File: src/rtl/lsu_pkg.sv
// Shared definitions for the load/store memory controller: access-size encodings,
// FSM state type and the byte-strobe helper.
package lsu_pkg;

    localparam logic [2:0] MODE_B = 3'b001;
    localparam logic [2:0] MODE_H = 3'b010;
    localparam logic [2:0] MODE_W = 3'b100;

    typedef enum logic [1:0] {
        ST_IDLE,
        ST_REQ,
        ST_WAIT,
        ST_RESP
    } lsu_state_e;

    // Any non-byte, non-half mode is handled as a full word.
    function automatic logic [3:0] lsu_strobe(input logic [2:0] mode, input logic [1:0] addr_lo);
        case (mode)
            MODE_B:  lsu_strobe = 4'b0001 << addr_lo;
            MODE_H:  lsu_strobe = addr_lo[1] ? 4'b1100 : 4'b0011;
            default: lsu_strobe = 4'b1111;
        endcase
    endfunction

endpackage

File: src/rtl/lsu_align.sv
// Combinational lane logic: store strobe/replication and load extract/extension.
module lsu_align
    import lsu_pkg::*;
(
    input  logic [2:0]  mode,
    input  logic [1:0]  addr_lo,
    input  logic        is_unsigned,
    input  logic [31:0] wdata,
    input  logic [31:0] rdata,
    output logic [3:0]  wstrb,
    output logic [31:0] wdata_rep,
    output logic [31:0] rdata_ext
);

    logic signed [7:0]  byte_sel;
    logic signed [15:0] half_sel;

    always_comb begin
        wstrb = lsu_strobe(mode, addr_lo);
        case (mode)
            MODE_B:  wdata_rep = {4{wdata[7:0]}};
            MODE_H:  wdata_rep = {2{wdata[15:0]}};
            default: wdata_rep = wdata;
        endcase
    end

    always_comb begin
        case (addr_lo)
            2'd0:    byte_sel = rdata[7:0];
            2'd1:    byte_sel = rdata[15:8];
            2'd2:    byte_sel = rdata[23:16];
            default: byte_sel = rdata[31:24];
        endcase
        half_sel = addr_lo[1] ? rdata[31:16] : rdata[15:0];
        case (mode)
            MODE_B:  rdata_ext = is_unsigned ? {24'd0, byte_sel} : 32'(byte_sel);
            MODE_H:  rdata_ext = is_unsigned ? {16'd0, half_sel} : 32'(half_sel);
            default: rdata_ext = rdata;
        endcase
    end

endmodule

File: src/rtl/lsu_mem_ctrl.sv
// Load/store memory controller: one access per request, one word-aligned memory transaction,
// response timeout. Define LSU_ALIGN_CHECK_EN to reject misaligned or non-one-hot accesses.
module lsu_mem_ctrl
    import lsu_pkg::*;
#(
    parameter int ADDR_W  = 32,
    parameter int TIMEOUT = 255
) (
    input  logic              clk,
    input  logic              rst,
    input  logic              req_valid,
    output logic              req_ready,
    input  logic              req_we,
    input  logic [2:0]        req_mode,
    input  logic              req_unsigned,
    input  logic [ADDR_W-1:0] req_addr,
    input  logic [31:0]       req_wdata,
    output logic              mem_valid,
    input  logic              mem_ready,
    output logic              mem_we,
    output logic [ADDR_W-1:0] mem_addr,
    output logic [3:0]        mem_wstrb,
    output logic [31:0]       mem_wdata,
    input  logic              mem_rvalid,
    input  logic [31:0]       mem_rdata,
    output logic              rsp_valid,
    output logic [31:0]       rsp_rdata,
    output logic              rsp_err
);

    localparam logic [15:0] TMO = 16'(TIMEOUT);

    lsu_state_e        state_q, state_d;
    logic              we_q, uns_q, err_q;
    logic [2:0]        mode_q, mode_eff;
    logic [ADDR_W-1:0] addr_q;
    logic [31:0]       wdata_q, rdata_q;
    logic [15:0]       cnt_q;
    logic              accept, capture, timeout, cnt_clr, chk_err;
    logic [3:0]        wstrb;
    logic [31:0]       wdata_rep, rdata_ext;

    always_comb begin
        if (req_mode == MODE_B || req_mode == MODE_H) mode_eff = req_mode;
        else                                          mode_eff = MODE_W;
    end

`ifdef LSU_ALIGN_CHECK_EN
    always_comb begin
        chk_err = (req_mode != MODE_B && req_mode != MODE_H && req_mode != MODE_W)
               || (req_mode == MODE_H && req_addr[0])
               || (req_mode == MODE_W && req_addr[1:0] != 2'b00);
    end
`else
    assign chk_err = 1'b0;
`endif

    always_comb begin
        state_d = state_q;
        accept  = 1'b0;
        capture = 1'b0;
        timeout = 1'b0;
        cnt_clr = 1'b0;
        case (state_q)
            ST_IDLE: if (req_valid) begin
                accept  = 1'b1;
                state_d = chk_err ? ST_RESP : ST_REQ;
            end
            ST_REQ: if (mem_ready) begin
                if (we_q) begin
                    state_d = ST_RESP;
                end else if (mem_rvalid) begin
                    capture = 1'b1;
                    state_d = ST_RESP;
                end else begin
                    cnt_clr = 1'b1;
                    state_d = ST_WAIT;
                end
            end
            ST_WAIT: begin
                if (mem_rvalid) begin
                    capture = 1'b1;
                    state_d = ST_RESP;
                end else if (cnt_q == TMO) begin
                    timeout = 1'b1;
                    state_d = ST_RESP;
                end
            end
            default: state_d = ST_IDLE;
        endcase
    end

    // Control state: FSM, timeout counter, error flag
    always_ff @(posedge clk) begin
        if (rst) begin
            state_q <= ST_IDLE;
            cnt_q   <= '0;
            err_q   <= 1'b0;
        end else begin
            state_q <= state_d;
            if (cnt_clr)                 cnt_q <= '0;
            else if (state_q == ST_WAIT) cnt_q <= cnt_q + 16'd1;
            if (accept)       err_q <= chk_err;
            else if (timeout) err_q <= 1'b1;
        end
    end

    // Datapath capture: request fields at accept, load result at capture
    always_ff @(posedge clk) begin
        if (accept) begin
            we_q    <= req_we;
            mode_q  <= mode_eff;
            uns_q   <= req_unsigned;
            addr_q  <= req_addr;
            wdata_q <= req_wdata;
        end
        if (accept || timeout) rdata_q <= '0;
        else if (capture)      rdata_q <= rdata_ext;
    end

    lsu_align u_align (
        .mode        (mode_q),
        .addr_lo     (addr_q[1:0]),
        .is_unsigned (uns_q),
        .wdata       (wdata_q),
        .rdata       (mem_rdata),
        .wstrb       (wstrb),
        .wdata_rep   (wdata_rep),
        .rdata_ext   (rdata_ext)
    );

    // Outputs are gated by state so idle/reset values are always zero.
    assign req_ready = (state_q == ST_IDLE);
    assign mem_valid = (state_q == ST_REQ);
    assign mem_we    = mem_valid && we_q;
    assign mem_addr  = mem_valid ? {addr_q[ADDR_W-1:2], 2'b00} : '0;
    assign mem_wstrb = mem_we ? wstrb : 4'b0000;
    assign mem_wdata = mem_valid ? wdata_rep : 32'd0;
    assign rsp_valid = (state_q == ST_RESP);
    assign rsp_err   = rsp_valid && err_q;
    assign rsp_rdata = rsp_valid ? rdata_q : 32'd0;

endmodule

File: config.mk
export PLATFORM = ihp-sg13g2
export DESIGN_NAME = lsu_mem_ctrl
export DESIGN_NICKNAME = d
export VERILOG_FILES = /design/src/rtl/lsu_pkg.sv /design/src/rtl/lsu_align.sv /design/src/rtl/lsu_mem_ctrl.sv
export SDC_FILE = /design/constraint.sdc
export NUM_CORES = 1
export LEC_CHECK = 0
export BUFFER_PORTS_ARGS = -buffer_cell sg13g2_buf_2
export CAP_MARGIN = 20
export CORE_MARGIN = 20
export CORE_UTILIZATION = 30
export DETAILED_ROUTE_END_ITERATION = 12
export GPL_ROUTABILITY_DRIVEN = 0
export SETUP_SLACK_MARGIN = 0.5
export SLEW_MARGIN = 10
export SYNTH_ARGS = -nofsm -noshare
export SYNTH_HDL_FRONTEND = slang
export SYNTH_HIERARCHICAL = 1
export SYNTH_SLANG_ARGS = --single-unit
File: constraint.sdc
create_clock -name clk -period 1.74 [get_ports clk]
set_clock_uncertainty 0.15 [all_clocks]
set_input_delay 0.174 -clock clk [delete_from_list [all_inputs] [get_ports clk]]
set_output_delay 0.174 -clock clk [all_outputs]
set_load 0.03 [all_outputs]
After elaboration in Yosys (flattened, before gate mapping) --
Cells that the tools add are included.
Cells by class: add/sub/neg operators 1, $mul 0, div/mod/pow operators 0, $lt $le $gt $ge 0, equality and inequality tests 13, shift-type cells 1, multiplexer cells 32, bitwise operators 0, reduce and logical (&&, ||, !) cells 9
Operators by type and width (count):
- $mux W32 | 5
- $pmux W32 S2 | 2
- $pmux W8 S3 | 1
- $add A16 B1 Y16 const B | 1
- $eq A16 B8 Y1 const B | 1
- $mux W16 | 1
- $mux W1 | 14
- $mux W2 | 4
- $mux W4 | 2
- $pmux W4 S2 | 1
- $eq A2 B2 Y1 const B | 3
- $eq A3 B1 Y1 const B | 2
- $eq A3 B2 Y1 const B | 2
- $pmux W2 S3 | 1
- $eq A2 B1 Y1 const B | 2
- $logic_not A2 Y1 | 2
- $reduce_or A2 Y1 | 2
- $shl A1 B2 Y4 const A | 1
- $ne A3 B3 Y1 const B | 1
- $reduce_and A3 Y1 | 1
- $logic_and A1 B1 Y1 | 2
- $logic_or A1 B1 Y1 | 2
- $ne A2 B1 Y1 const B | 1
- $ne A2 B2 Y1 const B | 1
- $pmux W1 S2 | 1
Storage, ports and cells: bits in registers 120, bits in latches 0, RAM bits 0, bits in read-only memories 0, bits of input ports 106, output and inout port bits 105, logic and storage cells 65, memories 0

Longest topological paths before layout --
Gate-level depths: netlist of run 1.
depth after elaboration 5, depth in mapped cells 9, mapped depth without buffers 6

Modules after synthesis --
Netlist of run 1, hierarchy kept.
By module, submodules not included:
- lsu_mem_ctrl | times used 1, cells each 540, area an instance 10750.3 um^2, seq. area each 5878.7 um^2
- lsu_align | times used 1, cells each 212, area an instance 2422.9 um^2, seq. area each 0.0 um^2

Worst setup path before layout of run 1 --
No wires, ideal clock.
path type flip-flop to flip-flop, start point register mode_q[1], end point register rdata_q[22], library setup time 0.140 ns, arrival time 1.011 ns, required time 1.450 ns, setup slack 0.438 ns, cell stages (with the launch flop) 10, buffers on the path 3, period minus slack after synthesis 1.302 ns, cell sequence dfrbpq_1 buf_16 nand3b_1 a221oi_1 a21o_2 buf_8 buf_8 a21o_1 nand3_1 a221oi_1
Between the ends: word-level cells in the longest chain between the ends 2, elaborated cells between the ends (all ways) 3, classes of those cells 2 x eq/ne; 1 x mux
RTL lines:
- start, declared | RTL line lsu_mem_ctrl.sv:35 | logic [2:0] mode_q, mode_eff;
- start signal, assigned | RTL line lsu_mem_ctrl.sv:112 | mode_q <= mode_eff;
- $eq A3 B2 Y1 / $eq A3 B1 Y1 (equally long branches) | RTL line lsu_align.sv:35 | case (mode)
- $pmux W32 S2 (*) | RTL line lsu_align.sv:35
- named net rdata_ext[22] | RTL line lsu_mem_ctrl.sv:41 | logic [31:0] wdata_rep, rdata_ext;
- end signal, assigned | RTL line lsu_mem_ctrl.sv:118 | else if (capture) rdata_q <= rdata_ext;
- end, declared | RTL line lsu_mem_ctrl.sv:37 | logic [31:0] wdata_q, rdata_q;
The timed path passes the listed nets; every way through them passes the cells marked *. A chain may end at the register's enable or synchronous reset.

Worst setup path after layout of run 1 --
start point register mode_q[0], end point output mem_wdata[24]
Between the ends: word-level cells in the longest chain between the ends 3, elaborated cells between the ends (all ways) 4, classes of those cells 2 x eq/ne; 2 x mux
RTL lines:
- $eq A3 B2 Y1 / $eq A3 B1 Y1 (equally long branches) | RTL line lsu_align.sv:20 | case (mode)
- $pmux W32 S2 (*) | RTL line lsu_align.sv:20
- named net wdata_rep[24] | RTL line lsu_mem_ctrl.sv:41
- $mux W32 (*) | RTL line lsu_mem_ctrl.sv:138 | assign mem_wdata = mem_valid ? wdata_rep : 32'd0;
- end, declared | RTL line lsu_mem_ctrl.sv:23 | output logic [31:0] mem_wdata,
Marked as above.

==> impl_metrics.py, run 1 <==
metrics = {
    "global_route": {
        "antenna_found_initial": 0,
        "track_usage_pct": 8.09,
        "grt_max_degree": 17,
        "grt_pass1_wl_um": 57100,
        "grt_pass1_vias": 7733,
        "grt_overflow": 0,
    },
    "power_and_ir_drop": {
        "p_per_area_nw_per_um2": 465,
        "p_sw_uw": 2380,
        "power_frac_comb_pct": 24.3,
        "p_clk_share_pct": 35.2,
        "power_frac_seq_pct": 40.5,
        "p_leak_uw": 1.50,
        "switching_share_pct": 21.7,
        "p_int_uw": 8610,
        "vdd_drop_max_uv": 7240,
    },
    "synthesis": {
        "synthCells": 752,
        "dominantRegCellSynth": "dfrbpq_1",
        "yosys_warnings": 4,
        "synth.ff_latch_count": 120,
        "synth.distinct_cells": 41,
        "ys_seq_area_share_pct": 44.6,
        "syn_area_um2": 13200,
        "synth_area_per_cell_um2": 17.5,
    },
    "timing": {
        "rsz0062_at_grt": "true",
        "drv_fanout": 1,
        "hold_viol_final": 0,
        "finalCritPeriodShare_pct": 97.6,
        "slew_headroom_pct": 85.6,
        "max_freq_mhz": 589,
        "setup_viol": 0,
        "worst_pin_slew_ns": 0.360,
        "period_minus_slack_ns": 1.70,
        "slew_viol_final": 0,
    },
    "floorplan": {
        "rows": 54,
        "die_w_um": 250,
        "fp.coreArea_um2": 42700,
        "start_util_pct": 30.8,
        "die_y_um": 250,
        "floorplan.tapcells": 0,
        "io-pin-count": 211,
        "die_area_um2": 62300,
    },
    "clock_network": {
        "cts_buffers": 49,
        "clock_sinks": 120,
        "clock-root-buffer": "buf_8",
        "cts_tree": "built",
        "clk_pin_slew_ns": 0.03,
        "clk_latency_ns": 0.38,
        "clock_path_buffers": 3,
        "h-tree-depth": 5,
    },
    "worst_setup_path": {
        "critPathMaxFanout": 5,
        "worstSetupStartpointType": "flip-flop",
        "rrSetupSlack_ns": 0.04,
        "crit_path_end": "mem_wdata[24]",
        "reg2reg_from": "mode_q[0]",
        "required_ns": 1.42,
        "arrival_ns": 1.37,
        "reg2regPathDepth": 17,
        "regToRegEndpoint": "rdata_q[7]",
        "end_kind": "primary output",
        "critical_path_class": "reg -> out",
        "crit_start": "mode_q[0]",
    },
    "final_layout": {
        "n_antenna_cell": 0,
        "fill_cells": 2114,
        "area_growth_pct": 79.6,
        "layout.nets": 1457,
        "final_cells": 1358,
        "drive_above_1_share_pct": 34.1,
        "fin_util_pct": 55.4,
    },
    "routing": {
        "highest-signal-layer": "Metal5",
        "drt-total-wl_um": 40300,
        "first_pass_iters": 4,
        "drt-initial-drc-count": 703,
        "num_vias": 7790,
        "viasPerCell": 5.74,
        "routedWlPerCell_um": 29.7,
        "wl_metal2_um": 21900,
        "antenna_left": 0,
        "route.detailed.drc": 0,
        "metal3_length_um": 16200,
        "wl_metal4_um": 2160,
    },
    "placed_design": {
        "io_buffers": 208,
        "dp_hpwl_um": 26900,
        "dp.cells": 1090,
    },
    "min_path": {
        "min_from": "mem_ready",
        "hold_class": "in -> reg",
    },
    "run_status": {
        "status": "finished, violations left",
        "violations": "fanout limit",
    },
    "flow_run": {
        "maxCapViolations": 0,
    },
}
## worst max-delay path, stage by stage, from the launching register on
cell and delay [ns]:
dfrbpq_2 0.22, buf_8 0.09, nor2b_2 0.12, buf_8 0.10, a22oi_1 0.06, mux2_1 0.13
o21ai_1 0.05, and2_1 0.14, buf_8 0.09
## cells in the mapped netlist (2+ instances only)
cell type  count  area (um^2)
buf_8         19          448
nor3_1         5         45.4
nand3b_1       2         25.4
a21oi_1       11         99.8
nand2b_2       3         43.5
buf_2         22          200
buf_1         38          276
o21ai_1       59          535
or2_1          6         54.4
nand3_1       57          517
and4_1         3         43.5
nor2b_2        3         38.1
a21o_1        20          254
xnor2_1        4         58.1
nand2b_1       3         27.2
nand2_1       23          167
mux2_1        98         1780
nor2b_1       14          127
and2_1       103          934
nor3_2         3         49.0
or3_1          5         63.5
nand4_1        7         76.2
inv_1         20          109
xor2_1         6         87.1
and3_1         3         38.1
nor4_1         2         21.8
a22oi_1       29          315
dfrbpq_1     120         5880
a221oi_1      35          508
buf_4          5         72.6
nor2_1        14          102
## worst min path at each step
stage | endpoint | slack (ns) | cells after the start
finish | state_q[0] | 0.13 | 4
global route | state_q[0] | 0.10 | 4
CTS | state_q[0] | 0.08 | 4
detailed placement | err_q | 0.14 | 2
global placement | err_q | 0.15 | 2
floorplan | err_q | 0.08 | 1
## per-stage QoR
stage	setup slack (ns)	TNS, ns	hold slack, ns	cell area [um^2]	total power [uW]
floorplan	0.458	0	0.0798	14100	5540
global placement	0.146	0	0.145	15700	5980
detailed placement	0.132	0	0.143	15700	6000
CTS	0.0285	0	0.0757	21300	10500
global route	-0.0245	-0.194	0.101	23700	11400
finish	0.0417	0	0.133	23700	11000
## cells in the final DEF, fill, tap and decap left out, types with 5 or more instances in the layout
| master | instances |
|---|---|
| nor2_2 | 8 |
| or2_1 | 5 |
| and2_2 | 34 |
| nand3_1 | 57 |
| and2_1 | 69 |
| nor2_1 | 7 |
| o21ai_1 | 59 |
| dlygate4sd3_1 | 105 |
| a21o_1 | 19 |
| nand2_1 | 17 |
| a22oi_1 | 29 |
| xor2_1 | 6 |
| nor2b_2 | 6 |
| buf_4 | 6 |
| or3_1 | 5 |
| mux2_1 | 98 |
| a21oi_1 | 5 |
| nand4_1 | 7 |
| tiehi | 120 |
| nor2b_1 | 11 |
| nand2_2 | 6 |
| inv_1 | 26 |
| dfrbpq_2 | 8 |
| buf_2 | 140 |
| buf_16 | 60 |
| a221oi_1 | 35 |
| buf_1 | 81 |
| dfrbpq_1 | 112 |
| a21oi_2 | 7 |
| buf_8 | 171 |
## cells by family (layout without fill, tap and decap cells)
kind of cell    count (synthesis)  count (layout)  share of synthesized area (%)
compound gates                156             156                           13.2
xor+xnor                       10              10                           1.10
buf+inv                       106             592                           8.79
flops                         120             120                           44.6
mux                            99              99                           13.8
other cells                     2             122                          0.110
simple gates                  259             259                           18.4
## power groups by stage
stage	Sequential, uW	Clock (uW)	Combinational (uW)
CTS	4450	3920	2150
global route	4490	4080	2820
global placement	4460	0	1520
finish	4450	3870	2680
floorplan	4370	0	1160
detailed placement	4470	0	1530
## what timing repair did
item	4_1_cts	5_1_grt
pin swaps	31	39
cloned	0	0
hold buffers	105	0
setup buffers	57	48
endpoints found under the setup margin	220	206
gates resized for setup	280	222
endpoints found under the hold margin	105	0
## area by class of cell
cell class	count	area [um^2]	area share [%]
tie cells	122	885	3.74
clock buffers	50	1510	6.39
multi-input cells	524	6310	26.7
repair buffers	513	8900	37.6
flip-flops and latches	120	5890	24.9
clock inverters	8	43.5	0.184
inverters	21	120	0.506
## routing by layer
layer	GRT usage [%]	up-vias
Metal1	-	3849
Metal2	21.0	3600
Metal3	12.0	337
Metal4	0.317	4
Metal5	0	-
## flip-flops by register name, summed over array words and instances (netlist names)
name,count
uns_q,1
we_q,1
wdata_q,32
rdata_q,32
err_q,1
mode_q,3
cnt_q,16
addr_q,32
state_q,2
Note: power is estimated with default switching activity, not from simulation.
==> run 2: changes to the inputs <==
==> constraint.sdc (replaced) <==
create_clock -name clk -period 1.6 [get_ports clk]
set_clock_uncertainty 0.15 [all_clocks]
set_input_delay 0.16 -clock clk [delete_from_list [all_inputs] [get_ports clk]]
set_output_delay 0.16 -clock clk [all_outputs]
set_load 0.03 [all_outputs]
==> run 2 against run 1 <==
  * The flow finishes with violations (fanout limit, setup timing)
  * Sequential cell count did not move
  * Cell area fell by 0.44%
  * Worst hold slack worse by 0.12 ns
  * Global-route usage up 0.24 points
  * Clock-buffer cell count did not move
  * Sequential power up 8.8%
  * Non-clock buffer count did not move
  * Critical endpoint is now rdata_q[7]
  * Largest power group unchanged
==> impl_metrics.py, run 2 (same netlist as run 1, synthesis figures left out) <==
metrics = {
    "run_status": {
        "status": "finished, violations left",
        "violations": "fanout limit, setup timing",
    },
    "worst_setup_path": {
        "path_common_cell": "buf_1",
        "arrival_ns": 1.78,
        "end_kind": "flip-flop",
        "max_stage_delay_ns": 0.21,
        "reg2reg_from": "mode_q[0]",
        "crit_start": "mode_q[0]",
        "required_ns": 1.67,
        "crit_path_end": "rdata_q[7]",
        "regToRegEndpoint": "rdata_q[7]",
        "slowest_stage": "dfrbpq_2",
        "reg2regPathDepth": 17,
        "worstSetupStartpointType": "flip-flop",
        "critPathMaxFanout": 5,
        "critical_path_class": "reg -> reg",
        "path_cells": "buf_8 > buf_8 > nand2b_2 > nor2_2 > buf_1 > buf_1 > buf_1 > buf_1 > buf_1 > buf_1 > buf_1 > buf_1 > buf_1 > a22oi_1 > nand2_1 > nand3_1 > a221oi_1",
        "rrSetupSlack_ns": -0.11,
    },
    "clock_network": {
        "clock_sinks": 120,
        "cts_tree": "built",
        "clk_latency_ns": 0.37,
        "clk_pin_slew_ns": 0.03,
        "cts_buffers": 49,
        "h-tree-depth": 5,
        "clock-root-buffer": "buf_8",
        "clock_path_buffers": 3,
    },
    "routing": {
        "drt-initial-drc-count": 537,
        "num_vias": 7678,
        "drt-total-wl_um": 40900,
        "routedWlPerCell_um": 30.1,
        "antenna_left": 0,
        "wl_metal4_um": 2350,
        "first_pass_iters": 5,
        "wl_metal2_um": 23100,
        "viasPerCell": 5.65,
        "route.detailed.drc": 0,
        "metal3_length_um": 15400,
    },
    "timing": {
        "slew_viol_final": 0,
        "layout_setup_ws_ns": -0.110,
        "rsz0062_at_grt": "true",
        "worst_pin_slew_ns": 0.404,
        "holdWs_ns": 0.0175,
        "slew_headroom_pct": 83.9,
        "setup_viol": 44,
        "hold_viol_final": 0,
        "finalCritPeriodShare_pct": 107,
        "period_minus_slack_ns": 1.71,
        "drv_fanout": 1,
        "max_freq_mhz": 585,
    },
    "placed_design": {
        "dp_hpwl_um": 27600,
        "dp.cells": 1098,
        "io_buffers": 208,
        "placed_area_um2": 16000,
    },
    "floorplan": {
        "io-pin-count": 211,
        "start_util_pct": 30.8,
        "die_area_um2": 62300,
        "die_y_um": 250,
        "die_w_um": 250,
        "floorplan.tapcells": 0,
        "fp.coreArea_um2": 42700,
        "rows": 54,
    },
    "power_and_ir_drop": {
        "p_leak_uw": 1.50,
        "p_clk_share_pct": 35.1,
        "p_per_area_nw_per_um2": 508,
        "vdd_drop_max_uv": 9970,
        "p_sw_uw": 2590,
        "p_int_uw": 9380,
        "power_frac_seq_pct": 40.4,
        "power_uw": 12000,
        "power_frac_comb_pct": 24.4,
        "switching_share_pct": 21.6,
    },
    "global_route": {
        "grt_overflow": 0,
        "antenna_found_initial": 0,
        "grt_max_degree": 17,
        "grt_pass1_wl_um": 58100,
        "grt_pass1_vias": 7701,
        "track_usage_pct": 8.33,
    },
    "min_path": {
        "hold_class": "in -> reg",
        "min_from": "mem_rvalid",
        "hold-path-cell-count": 4,
    },
    "final_layout": {
        "fin_area_um2": 23600,
        "final_cells": 1358,
        "layout.nets": 1457,
        "reg_top3": "addr_q x32, rdata_q x32, wdata_q x32",
        "final_cell_mix": "buf_8 (175), buf_2 (132), tiehi (120), dlygate4sd3_1 (108), dfrbpq_1 (107)",
        "fin_util_pct": 55.2,
        "area_growth_pct": 78.9,
        "n_antenna_cell": 0,
        "drive_above_1_share_pct": 37.2,
        "final_common_cell": "buf_8",
        "fill_cells": 2183,
    },
    "flow_run": {
        "maxCapViolations": 0,
    },
}
==> run 2: power groups by stage <==
stage / combinational [uW] / sequential (uW) / clock (uW)
final: 2930 / 4840 / 4210
after global routing: 3080 / 4880 / 4420
after CTS: 2620 / 4830 / 4250
after detailed placement: 1760 / 4860 / 0
after global placement: 1740 / 4850 / 0
after floorplan: 1340 / 4760 / 0
==> run 2: area by class of cell <==
class / instances / area (um^2) / area share (%)
multi-input cells: 524 / 6400 / 27.2
flip-flops and latches: 120 / 5900 / 25.0
clock buffers: 50 / 1510 / 6.41
tie cells: 122 / 885 / 3.76
inverters: 21 / 116 / 0.493
repair buffers: 513 / 8710 / 36.9
clock inverters: 8 / 43.5 / 0.185
==> run 2: how the worst min path moves through the flow <==
stage | endpoint | slack, ns
after global routing | rdata_q[28] | 0.009
after floorplan | err_q | 0.07
after global placement | err_q | 0.15
after detailed placement | rdata_q[24] | 0.15
final | rdata_q[23] | 0.02
after CTS | rdata_q[31] | 0.0006
==> run 2: metal layers <==
metal | GRT usage [%] | vias to the layer above | share of wire [%]
Metal4 | 0.535 | 5 | 5.7
Metal3 | 11.6 | 295 | 38
Metal1 | - | 3845 | -
Metal5 | 0 | - | 0.027
Metal2 | 22.4 | 3533 | 56
==> run 2: what timing repair did <==
item,in CTS,in global routing
setup endpoints to repair,222,223
setup buffers,67,27
pin swaps,39,50
endpoints found under the hold margin,104,1
resized for setup,353,96
hold buffers,107,1
==> run 2: metrics by stage <==
step                      worst slack [ns]  TNS, ns
after global routing                -0.233    -8.38
after CTS                           -0.109    -2.17
after global placement               0.129        0
after detailed placement            0.0794        0
after floorplan                      0.318        0
final                               -0.110    -2.41
==> run 2: critical path: cells and delay by family (launching register included) <==
kind | cells | cell delay [ns]
AO/OA/AOI/OAI | 2 | 0.23
buffers and inverters | 11 | 0.73
flip-flops | 1 | 0.21
AND/OR/NAND/NOR | 4 | 0.24
==> run 3: changes to the inputs <==
--- a/config.mk
+++ b/config.mk
@@ -5,9 +5,10 @@
 export SDC_FILE = /design/constraint.sdc
 export NUM_CORES = 1
 export LEC_CHECK = 0
+export ABC_CLOCK_PERIOD_IN_PS = 1600
 export BUFFER_PORTS_ARGS = -buffer_cell sg13g2_buf_2
 export CAP_MARGIN = 20
-export CORE_MARGIN = 20
+export CORE_MARGIN = 25
 export CORE_UTILIZATION = 30
 export DETAILED_ROUTE_END_ITERATION = 12
 export GPL_ROUTABILITY_DRIVEN = 0
==> run 3 against run 2 <==
  * The run still ends with fanout limit, setup timing unresolved
  * Cell count did not move
  * Clock-buffer cell count did not move
  * Combinational power barely moved
  * Sequential share of layout area fell by 0.19 points
  * Largest cell class unchanged
==> impl_metrics.py, run 3 (same netlist as run 1, synthesis figures left out) <==
metrics = {
    "final_layout": {
        "layout.nets": 1457,
        "drive_above_1_share_pct": 36.5,
        "fill_cells": 2185,
        "area_growth_pct": 80.2,
        "n_antenna_cell": 0,
        "reg_top3": "addr_q x32, rdata_q x32, wdata_q x32",
        "final_common_cell": "buf_8",
        "fin_area_um2": 23700,
        "final_cell_mix": "buf_8 (163), buf_2 (139), tiehi (120), dfrbpq_1 (107), dlygate4sd3_1 (105)",
    },
    "timing": {
        "setup_viol": 39,
        "worst_pin_slew_ns": 0.291,
        "tns_ns": -2.39,
        "layout_setup_ws_ns": -0.152,
        "rsz0062_at_grt": "true",
        "drv_fanout": 1,
        "slew_headroom_pct": 88.4,
        "period_minus_slack_ns": 1.75,
        "finalCritPeriodShare_pct": 109,
        "max_freq_mhz": 571,
        "slew_viol_final": 0,
        "hold_viol_final": 0,
    },
    "power_and_ir_drop": {
        "p_int_uw": 9390,
        "power_frac_comb_pct": 24.7,
        "power_frac_seq_pct": 40.3,
        "vdd_drop_max_uv": 7970,
        "p_per_area_nw_per_um2": 506,
        "p_leak_uw": 1.54,
        "p_sw_uw": 2620,
        "p_clk_share_pct": 35.0,
        "switching_share_pct": 21.8,
    },
    "global_route": {
        "grt_overflow": 0,
        "grt_pass1_vias": 8046,
        "grt_pass1_wl_um": 60900,
        "grt_max_degree": 17,
        "track_usage_pct": 7.92,
        "antenna_found_initial": 0,
    },
    "run_status": {
        "violations": "fanout limit, setup timing",
        "status": "finished, violations left",
    },
    "clock_network": {
        "cts_buffers": 49,
        "clock_sinks": 120,
        "clk_latency_ns": 0.37,
        "clk_pin_slew_ns": 0.03,
        "clock-root-buffer": "buf_8",
        "clock_path_buffers": 3,
        "cts_tree": "built",
        "h-tree-depth": 5,
    },
    "routing": {
        "drt-total-wl_um": 42500,
        "drt-initial-drc-count": 586,
        "antenna_left": 0,
        "routedWlPerCell_um": 31.3,
        "viasPerCell": 5.75,
        "route.detailed.drc": 0,
        "first_pass_iters": 4,
        "num_vias": 7813,
    },
    "worst_setup_path": {
        "worstSetupStartpointType": "flip-flop",
        "critPathMaxFanout": 6,
        "arrival_ns": 1.83,
        "required_ns": 1.68,
        "rrSetupSlack_ns": -0.15,
        "end_kind": "flip-flop",
        "critical_path_class": "reg -> reg",
    },
    "min_path": {
        "hold_class": "in -> reg",
    },
    "floorplan": {
        "floorplan.tapcells": 0,
        "die_y_um": 260,
        "fp.coreArea_um2": 43400,
        "start_util_pct": 30.3,
        "die_w_um": 260,
        "die_area_um2": 67400,
        "io-pin-count": 211,
        "rows": 55,
    },
    "placed_design": {
        "pre_cts_slack_ns": 0.0725,
        "dp_hpwl_um": 28500,
        "placed_area_um2": 15800,
        "io_buffers": 208,
    },
    "flow_run": {
        "maxCapViolations": 0,
    },
}
==> run 3: cell count changes in the layout (fill, tap and decap cells not counted), moves of 3 or more <==
cell,change
nand2_2,-6
dlygate4sd3_1,-3
and2_2,-13
nand2_1,+6
buf_2,+7
buf_16,+11
and2_1,+13
buf_8,-12
==> run 3: layout make-up <==
type                    instances  area (um^2)  share of cell area, %
repair buffers                513         8910                   37.5
multi-input cells             524         6370                   26.8
flip-flops and latches        120         5900                   24.9
clock buffers                  50         1510                   6.37
tie cells                     122          885                   3.73
inverters                      21          120                  0.504
clock inverters                 8         43.5                  0.183
==> run 3: worst max-delay path: stages, from the launching register on <==
cell and delay, ns:
dfrbpq_2 0.22, buf_8 0.09, nand2b_2 0.06, nor2_2 0.07, buf_1 0.09, buf_1 0.08
buf_1 0.07, buf_2 0.07, buf_2 0.07, buf_2 0.07, buf_2 0.07, buf_2 0.07
buf_2 0.06, a22oi_1 0.07, nand2_1 0.06, nand3_1 0.08, a221oi_1 0.15
==> run 3: power groups by stage <==
stage          registers [uW]  clock network, uW  logic (uW)
3_3_place_gp             4860                  0        1700
6_report                 4840               4210        2960
3_5_place_dp             4870                  0        1720
5_1_grt                  4890               4420        3130
4_1_cts                  4840               4230        2560
2_1_floorplan            4760                  0        1340
==> run 3: final timing paths <==
check        startpoint         end  depth (start not counted)
max reg2reg   mode_q[0]  rdata_q[7]                         16
max           mode_q[0]  rdata_q[7]                         16
min          mem_rvalid  rdata_q[4]                          4
min reg2reg  rdata_q[2]  rdata_q[2]                          2
==> run 3: per-layer routing <==
layer   vias up  share of wire [%]  GRT usage [%]  routed length [um]
Metal1     3851                  -              -                   -
Metal2     3630                 55           21.0               23600
Metal3      328                 38           11.1               16100
Metal4        4                6.8          0.740                2890
Metal5        -              0.035              0                  15
==> run 3: per-stage QoR <==
step                      hold slack [ns]  cells  power, uW  util (%)
final                              0.0207   1358      12000      54.7
after global routing              0.00642   1358      12400      54.7
after CTS                         0.00159   1329      11600      51.6
after detailed placement            0.159   1099       6590      36.4
after global placement              0.158   1099       6560      36.4
after floorplan                    0.0658    872       6100         -
==> run 3: repair_timing <==
| action | CTS | global route |
|---|---|---|
| setup buffers | 66 | 29 |
| endpoints found under the setup margin | 222 | 208 |
| hold buffers | 106 | 0 |
| hold endpoints to repair | 107 | 0 |
| resized for setup | 372 | 116 |
| pin swaps | 35 | 47 |
